## src/rtl/plab5_mcore_mem_resp_assemble_queue.sv

```systemverilog
// Memory response assemble queue: joins {type,opaque,len} with length-masked data and buffers
// the assembled response, tagged with its security domain, in an N-entry FIFO.
module plab5_mcore_mem_resp_assemble_queue #(
    parameter int unsigned p_opaque_nbits = 8,
    parameter int unsigned p_data_nbits   = 32,
    parameter int unsigned p_num_entries  = 2,
    localparam int unsigned LenNbits   = $clog2(p_data_nbits / 8),
    localparam int unsigned CmsgNbits  = 3 + p_opaque_nbits + LenNbits,
    localparam int unsigned MsgNbits   = CmsgNbits + p_data_nbits,
    localparam int unsigned PtrNbits   = $clog2(p_num_entries),
    localparam int unsigned CountNbits = $clog2(p_num_entries) + 1
) (
    input  logic                  clk,
    input  logic                  reset,
    input  logic                  in_domain,
    input  logic [CmsgNbits-1:0]  in_cmsg,
    input  logic [p_data_nbits-1:0] in_data,
    input  logic                  in_val,
    output logic                  in_rdy,
    output logic                  out_domain,
    output logic [MsgNbits-1:0]   out_msg,
    output logic                  out_val,
    input  logic                  out_rdy,
    output logic [CountNbits-1:0] count
);

    localparam int unsigned NumBytes = p_data_nbits / 8;

    logic [MsgNbits-1:0]      msg_q [p_num_entries];
    logic [p_num_entries-1:0] dom_q;
    logic [p_num_entries-1:0] valid_q;
    logic [PtrNbits-1:0]      wr_ptr_q, wr_ptr_d;
    logic [PtrNbits-1:0]      rd_ptr_q, rd_ptr_d;
    logic [CountNbits-1:0]    count_q, count_d;

    logic                    enq, deq, head_live;
    logic [2:0]              in_type;
    logic [LenNbits-1:0]     in_len;
    logic [p_data_nbits-1:0] masked_data;

    assign in_type = in_cmsg[CmsgNbits-1 -: 3];
    assign in_len  = in_cmsg[LenNbits-1:0];

    // Reads and AMOs keep the low len bytes (len==0 means all); writes carry no data.
    always_comb begin
        int unsigned keep_bytes;
        masked_data = '0;
        keep_bytes  = (in_len == '0) ? NumBytes : 32'(in_len);
        if (!(in_type == 3'd1 || in_type == 3'd2)) begin
            for (int unsigned i = 0; i < NumBytes; i++) begin
                if (i < keep_bytes) masked_data[i*8 +: 8] = in_data[i*8 +: 8];
            end
        end
    end

    assign in_rdy  = (count_q != CountNbits'(p_num_entries));
    assign out_val = (count_q != '0);
    assign enq     = in_val && in_rdy;
    assign deq     = out_val && out_rdy;
    assign count   = count_q;

    always_comb begin
        wr_ptr_d = wr_ptr_q;
        rd_ptr_d = rd_ptr_q;
        count_d  = count_q;
        if (enq) wr_ptr_d = wr_ptr_q + PtrNbits'(1);
        if (deq) rd_ptr_d = rd_ptr_q + PtrNbits'(1);
        unique case ({enq, deq})
            2'b10:   count_d = count_q + CountNbits'(1);
            2'b01:   count_d = count_q - CountNbits'(1);
            default: count_d = count_q;
        endcase
    end

    always_ff @(posedge clk or negedge reset) begin
        if (!reset) begin
            wr_ptr_q <= '0;
            rd_ptr_q <= '0;
            count_q  <= '0;
            valid_q  <= '0;
            dom_q    <= '0;
            for (int unsigned i = 0; i < p_num_entries; i++) msg_q[i] <= '0;
        end else begin
            wr_ptr_q <= wr_ptr_d;
            rd_ptr_q <= rd_ptr_d;
            count_q  <= count_d;
            if (deq) valid_q[rd_ptr_q] <= 1'b0;
            if (enq) begin
                valid_q[wr_ptr_q] <= 1'b1;
                dom_q[wr_ptr_q]   <= in_domain;
                msg_q[wr_ptr_q]   <= {in_cmsg, masked_data};
            end
        end
    end

    // Empty queue shows all-zero output rather than whatever the head slot last held.
    assign head_live  = out_val && valid_q[rd_ptr_q];
    assign out_msg    = head_live ? msg_q[rd_ptr_q] : '0;
    assign out_domain = head_live ? dom_q[rd_ptr_q] : 1'b0;

endmodule

```

## config.mk

```make
export PLATFORM = ihp-sg13g2
export DESIGN_NAME = plab5_mcore_mem_resp_assemble_queue
export DESIGN_NICKNAME = d
export VERILOG_FILES = /design/src/rtl/plab5_mcore_mem_resp_assemble_queue.sv
export SDC_FILE = /design/constraint.sdc
export NUM_CORES = 1
export LEC_CHECK = 0
export BUFFER_PORTS_ARGS = -buffer_cell sg13g2_buf_2
export CORE_MARGIN = 20
export CORE_UTILIZATION = 30
export DETAILED_ROUTE_END_ITERATION = 8
export HOLD_SLACK_MARGIN = 0.05
export PLACE_DENSITY_LB_ADDON = 0.2
export REMOVE_ABC_BUFFERS = 1
export SLEW_MARGIN = 0
export SYNTH_ARGS = -nofsm -noshare
export SYNTH_HDL_FRONTEND = slang
export SYNTH_SLANG_ARGS = --single-unit
```

## constraint.sdc

```tcl
create_clock -name clk -period 1.6 [get_ports clk]
set_input_delay 0.08 -clock clk [delete_from_list [all_inputs] [get_ports clk]]
set_output_delay 0.08 -clock clk [all_outputs]
set_load 0.01 [all_outputs]
```

==> results.py, run 1 <==
metrics = {
    "place": {
        "place_area_um2": 10100,
        "post-place-ws_ns": 0.380,
        "port_buffers": 99,
        "dp.cells": 617,
        "dpl.hpwl_mm": 15.7,
        "place_congestion": 0.510,
    },
    "clock_tree": {
        "cts_inserted_buffers": 17,
        "htreeDepth": 4,
        "cts_tree": "built",
        "cts_root_buf": "buf_8",
        "postCtsSetupBuffers": 0,
        "path_clk_slew_ns": 0.03,
        "insertion_delay_ns": 0.31,
        "cts.sinks": 98,
        "cts_buffer_depth": 2,
    },
    "synth": {
        "netlist_area_um2": 9200,
        "ys_seq_area_share_pct": 52.2,
        "ys_warn_count": 1,
        "synth-seq-cells": 98,
        "yosysUniqueCellTypes": 25,
        "syn_inst": 487,
        "syn_area_per_cell_um2": 18.9,
    },
    "sta": {
        "fin_ws_ns": 0.171,
        "tightest_slew_ns": 0.370,
        "slew_headroom_pct": 85.3,
        "hold_viol": 0,
        "skew_ns": 0.0169,
        "drv_slew": 0,
        "layout_min_cycle_time_ns": 1.43,
        "rsz0062_at_grt": "false",
        "drv_fanout": 1,
        "final.period_utilization_pct": 89.3,
        "setup_viol": 0,
        "fmax_mhz": 700,
    },
    "final_layout": {
        "multi_input_area_um2": 3610,
        "seq_area_um2": 4800,
        "fin_cells": 689,
        "utilization_pct": 39.1,
        "syn2layout_area_growth_pct": 26.3,
        "layout-drive-gt1-share_pct": 19.9,
        "num-fill-cells": 1854,
        "finalNetCount": 727,
        "antenna_cells": 0,
        "stdcell_area_um2": 11600,
    },
    "setup_path": {
        "worstPathRequired_ns": 1.52,
        "cp_cell_sequence": "buf_1 > buf_1 > and2_1 > a21oi_1 > nor2_1 > buf_2",
        "startpoint_type": "flip-flop",
        "critPathMostFrequentCell": "buf_1",
        "crit_path_end_kind": "output pin",
        "path_max_fanout": 8,
        "critPathSlowestCell": "dfrbpq_1",
        "worstPathArrival_ns": 1.35,
        "crit_type": "flip-flop to output pin",
        "cpPeakStageDelay_ns": 0.26,
    },
    "power": {
        "ir_drop_v": 0.00753,
        "total_power_w": 0.0102,
        "leakagePower_nw": 1210,
        "powerDensity_nw_per_um2": 880,
    },
    "flow_run": {
        "max_cap_violations": 0,
    },
    "die": {
        "n_tap_cell": 0,
        "die_y_um": 215,
        "initial_utilization_pct": 30.9,
        "design.core.area_um2": 29700,
        "pin_count": 100,
        "die_area_um2": 46300,
        "std_cell_rows": 45,
        "die_w_um": 215,
    },
    "routing": {
        "wirelength_mm": 20.2,
        "num_vias": 3883,
        "via_per_inst": 5.64,
        "drtPass1Iterations": 4,
        "drc": 0,
        "wl_per_cell_um": 29.3,
        "dr.first_iter.drc_count": 105,
        "drtAntennaViolNets": 0,
    },
    "grt": {
        "gr-total-overflow": 0,
        "grt.busiest_layer": "Metal2",
        "grt_max_degree": 17,
        "gr-usage-metal2_pct": 14.6,
        "grt_antenna_before_repair": 0,
        "metal4_usage_pct": 0,
        "grt_usage_pct": 6.00,
        "grt_use_metal3_pct": 9.91,
        "grt_pass1_wl_mm": 30.9,
        "grt_pass1_vias": 4387,
    },
    "outcome": {
        "violations": "fanout limit",
        "outcome": "finished with violations",
    },
    "worst_hold_path": {
        "hp-class": "primary input to flip-flop",
    },
}
==> report_power, final <==
group	switching (W)	internal, W
Sequential	0.000327	0.00472
Clock	0.000756	0.00152
Combinational	0.00141	0.00148
==> placed cells by master, fill, tap and decap left out <==
cell,Yosys,routed
buf_2,16,110
dfrbpq_1,98,98
mux2_1,85,85
a21oi_1,65,65
inv_1,44,57
buf_1,8,57
and2_1,49,49
nor2_1,48,48
dlygate4sd3_1,0,41
a221oi_1,18,18
a21o_1,16,16
buf_16,1,16
o21ai_1,7,7
nand2_1,4,4
nor2b_2,2,2
or2_1,2,2
inv_2,1,2
nand2_2,2,2
nand2b_1,2,2
buf_8,8,2
inv_4,1,1
nor2_2,1,1
xor2_1,1,1
xnor2_1,1,1
nor2b_1,1,1
buf_4,6,1
==> worst max-delay path: cells and delay by family (launching register included) <==
| kind | cells | cell delay, ns |
|---|---|---|
| compound gates | 1 | 0.03 |
| flops | 1 | 0.26 |
| buf+inv | 3 | 0.54 |
| simple gates | 2 | 0.20 |
==> flip-flops by register name (all words and copies together), names as in the netlist <==
| name | cells |
|---|---|
| dom_q | 2 |
| valid_q | 2 |
| wr_ptr_q | 1 |
| count | 2 |
| rd_ptr_q | 1 |
| msg_q | 90 |
==> worst paths after layout <==
check	start	endpoint	slack [ns]	cells after the start
hold / removal	in_data[12]	msg_q[12]	0.06	4
hold reg to reg	valid_q[0]	valid_q[0]	0.31	2
setup reg to reg	count[1]	msg_q[88]	0.43	6
min in group asynchronous	reset	msg_q[31]	0.19	2
max in group asynchronous	reset	msg_q[10]	1.05	3
setup / recovery	rd_ptr_q	out_msg[34]	0.17	6
==> stage by stage <==
step | hold WS [ns] | setup TNS [ns]
after floorplan | 0.161 | -5.76
after global routing | 0.0501 | 0
after detailed placement | 0.283 | 0
after global placement | 0.279 | 0
after CTS | 0.0503 | 0
final | 0.0631 | 0
==> area by class of cell <==
| type | instances | share of cell area, % |
|---|---|---|
| inverter | 46 | 2.23 |
| multi-input combinational | 304 | 31.1 |
| clock inverter | 14 | 0.656 |
| sequential | 98 | 41.3 |
| timing repair buffer | 210 | 18.2 |
| clock buffer | 17 | 6.45 |
==> what timing repair did <==
item	4_1_cts	5_1_grt
hold buffers	37	4
endpoints found under the setup margin	0	33
resized for setup	0	7
endpoints found under the hold margin	72	6
==> logic make-up (layout without fill, tap and decap cells) <==
| logic type | Yosys count | after routing | synth area share (%) |
|---|---|---|---|
| and+or+nand+nor | 111 | 111 | 10.1 |
| AOI/OAI and AO/OA | 106 | 106 | 12.2 |
| DFF | 98 | 98 | 52.2 |
| muxes | 85 | 85 | 16.8 |
| buffers and inverters | 85 | 287 | 8.50 |
| xor gates and xnor gates | 2 | 2 | 0.316 |
==> cell usage after synthesis, drive strengths merged <==
master  number  area share (%)
dfrbpq      98              52
mux2        85              17
a21oi       65             6.4
and2        49             4.8
nor2        49             3.9
inv         46             2.8
buf         39             5.7
a221oi      18             2.8
a21o        16             2.2
o21ai        7            0.69
nand2        6            0.55
nor2b        3            0.37
nand2b       2            0.20
or2          2            0.20
xnor2        1            0.16
xor2         1            0.16
==> layer usage <==
metal | up-vias | wire (µm)
Metal5 | - | 0
Metal4 | 0 | 172
Metal3 | 36 | 9260
Metal2 | 1731 | 10800
Metal1 | 2116 | -
Note: power is estimated with default switching activity, not from simulation.
==> run 2: changes to the inputs <==
--- a/config.mk
+++ b/config.mk
@@ -5,6 +5,7 @@
 export SDC_FILE = /design/constraint.sdc
 export NUM_CORES = 1
 export LEC_CHECK = 0
+export ABC_AREA = 1
 export BUFFER_PORTS_ARGS = -buffer_cell sg13g2_buf_2
 export CORE_MARGIN = 20
 export CORE_UTILIZATION = 30
==> run 2 against run 1 <==
The flow still finishes with violations (fanout limit). Clock-buffer cell count did not move. Core utilization fell by 0.59 points. Non-clock buffer count rose by 20. Sequential power rose by 1%. Sequential share of layout area fell by 1.2 points. Global-route usage rose by 0.15 points. Clock skew rose by 0.0049 ns. Total power rose by 3.4%. Hold slack improved by 0.051 ns. Setup slack improved by 0.036 ns.
==> results.py, run 2 <==
metrics = {
    "synth": {
        "synth_top_area_cell": "dfrbpq_1",
        "synth_commonest_cells": "284 x nand2_1, 98 x dfrbpq_1, 47 x a21oi_1",
        "ys.flop_type": "dfrbpq_1",
        "yosys-top-cells-area": "dfrbpq_1 50%, nand2_1 22%, a21oi_1 4.4%",
        "syn_area_per_cell_um2": 15.4,
        "yosysUniqueCellTypes": 21,
        "netlist_area_um2": 9590,
        "synth_top_cell_area_share_pct": 50.1,
        "synth-seq-cells": 98,
        "yosysMostFrequentCell": "nand2_1",
        "syn_inst": 621,
        "ys_warn_count": 1,
        "ys_seq_area_share_pct": 50.1,
    },
    "routing": {
        "num_vias": 4557,
        "drtAntennaViolNets": 0,
        "dr.first_iter.drc_count": 174,
        "wl_per_cell_um": 25.4,
        "wirelength_mm": 21.4,
        "drc": 0,
        "via_per_inst": 5.41,
        "drtPass1Iterations": 4,
    },
    "power": {
        "p_switching_w": 0.00297,
        "p_clk_share_pct": 21.7,
        "sequentialPowerShare_pct": 48.4,
        "internal_power_w": 0.00760,
        "swShare_pct": 28.1,
        "powerDensity_nw_per_um2": 884,
        "comb_power_share_pct": 29.9,
        "ir_drop_v": 0.0163,
        "leakagePower_nw": 1260,
    },
    "grt": {
        "grt_pass1_wl_mm": 33.5,
        "gr-usage-metal2_pct": 15.6,
        "grt_usage_pct": 6.15,
        "grt_use_metal3_pct": 9.66,
        "grt_pass1_vias": 4982,
        "grt_max_degree": 17,
        "gr-total-overflow": 0,
        "grt_antenna_before_repair": 0,
        "metal4_usage_pct": 0,
        "grt.busiest_layer": "Metal2",
    },
    "outcome": {
        "outcome": "finished with violations",
        "violations": "fanout limit",
    },
    "setup_path": {
        "path_max_fanout": 8,
        "startpoint_type": "flip-flop",
        "reg2regPathDepth": 8,
        "worstPathRequired_ns": 1.52,
        "cp_cell_sequence": "inv_2 > buf_2 > a21oi_1 > o21ai_1 > buf_4 > buf_4 > buf_4 > a21oi_1 > buf_2",
        "worstPathArrival_ns": 1.31,
        "critPathMostFrequentCell": "buf_4",
        "cpPeakStageDelay_ns": 0.19,
        "crit_type": "flip-flop to output pin",
        "crit_path_end_kind": "output pin",
        "critPathSlowestCell": "dfrbpq_1",
    },
    "final_layout": {
        "layout_commonest_cell": "nand2_1",
        "utilization_pct": 38.5,
        "final_cell_mix": "284 x nand2_1, 113 x buf_2, 98 x dfrbpq_1, 60 x buf_1",
        "antenna_cells": 0,
        "num-fill-cells": 2020,
        "seq_area_um2": 4800,
        "fin_cells": 843,
        "multi_input_area_um2": 3740,
        "largest_register": "msg_q",
        "largest_reg_flops": 90,
        "finalNetCount": 881,
        "syn2layout_area_growth_pct": 24.7,
        "layout-drive-gt1-share_pct": 22.7,
    },
    "clock_tree": {
        "cts.sinks": 98,
        "insertion_delay_ns": 0.31,
        "cts_tree": "built",
        "cts_root_buf": "buf_8",
        "path_clk_slew_ns": 0.03,
        "htreeDepth": 4,
        "cts_inserted_buffers": 17,
        "cts_buffer_depth": 2,
    },
    "sta": {
        "slew_headroom_pct": 85.2,
        "layout_min_cycle_time_ns": 1.39,
        "tightest_slew_ns": 0.370,
        "fin_setup_tns_ns": 0,
        "drv_slew": 0,
        "fmax_mhz": 718,
        "drv_fanout": 1,
        "setup_viol": 0,
        "hold_viol": 0,
        "skew_ns": 0.0218,
        "final.period_utilization_pct": 87.1,
        "rsz0062_at_grt": "true",
        "holdWs_ns": 0.114,
    },
    "die": {
        "n_tap_cell": 0,
        "initial_utilization_pct": 30.9,
        "die_area_um2": 47900,
        "pin_count": 100,
        "die_y_um": 219,
        "std_cell_rows": 46,
        "design.core.area_um2": 31000,
        "die_w_um": 219,
    },
    "place": {
        "dp.cells": 762,
        "dpl.hpwl_mm": 16.6,
        "port_buffers": 99,
        "place_congestion": 0.500,
    },
    "worst_hold_path": {
        "hp-class": "primary input to flip-flop",
        "min_path_cells": 6,
    },
    "flow_run": {
        "max_cap_violations": 0,
    },
}
-- run 2: cell count changes in the layout (fill, tap and decap cells not counted), moves of 16 or more --
| cell | before | now |
|---|---|---|
| mux2_1 | 85 | 0 |
| a221oi_1 | 18 | 0 |
| inv_1 | 57 | 38 |
| and2_1 | 49 | 0 |
| a21o_1 | 16 | 0 |
| a21oi_1 | 65 | 47 |
| nand2_1 | 4 | 284 |
| a21oi_2 | 0 | 26 |
| o21ai_1 | 7 | 23 |
-- run 2: cell families (layout without fill, tap and decap cells) --
logic type / Yosys count / after routing / synth area share, %
AND/OR/NAND/NOR: 355 / 355 / 27.9
XOR/XNOR: 4 / 4 / 0.606
buffers and inverters: 68 / 290 / 10.8
AO/OA/AOI/OAI: 96 / 96 / 10.6
flip-flops: 98 / 98 / 50.1
-- run 2: metal layers --
layer,wire [µm],vias to the layer above,part of all wire [%]
Metal5,0,-,0
Metal4,170,0,0.80
Metal3,9510,44,44
Metal2,11700,2053,55
Metal1,-,2460,-
-- run 2: worst paths after layout --
check / end / from / slack (ns)
max: out_msg[11] / rd_ptr_q / 0.21
min: msg_q[74] / in_cmsg[1] / 0.11
max reg2reg: msg_q[78] / count[0] / 0.34
min reg2reg: msg_q[61] / msg_q[61] / 0.29
max in group asynchronous: msg_q[23] / reset / 0.70
min in group asynchronous: msg_q[20] / reset / 0.39
-- run 2: area by class of cell --
type,count,share of cell area (%)
flip-flops and latches,98,40.2
multi-input cells,455,31.3
repair buffers,230,20.0
clock buffers,17,6.27
inverters,29,1.61
clock inverters,14,0.637
-- run 2: critical path: cells and delay by family, from the launching register on --
kind	cells	cell delay (ns)
buffers and inverters	6	0.65
DFF	1	0.19
AOI/OAI and AO/OA	3	0.16
-- run 2: power by group through the flow --
stage / sequential [W] / clock (W) / combinational (W)
2_1_floorplan: 0.00511 / 0 / 0.00164
3_3_place_gp: 0.00513 / 0 / 0.00300
6_report: 0.00512 / 0.00230 / 0.00316
4_1_cts: 0.00512 / 0.00234 / 0.00316
3_5_place_dp: 0.00515 / 0 / 0.00304
5_1_grt: 0.00520 / 0.00246 / 0.00358
-- run 2: through the flow --
step | cell area [µm²] | setup WS [ns] | total power (W)
finish | 12000 | 0.207 | 0.0106
global route | 12000 | -0.00357 | 0.0112
CTS | 11900 | 0.0180 | 0.0106
detailed placement | 10300 | 0.245 | 0.00819
global placement | 10300 | 0.323 | 0.00813
floorplan | 8740 | -0.850 | 0.00674
-- run 2: what timing repair did --
item / CTS / global route
endpoints found under the hold margin: 92 / 0
hold buffers: 47 / 0
setup buffers: 2 / 1
pin swaps: 0 / 0
resized for setup: 2 / 15
setup endpoints to repair: 16 / 31
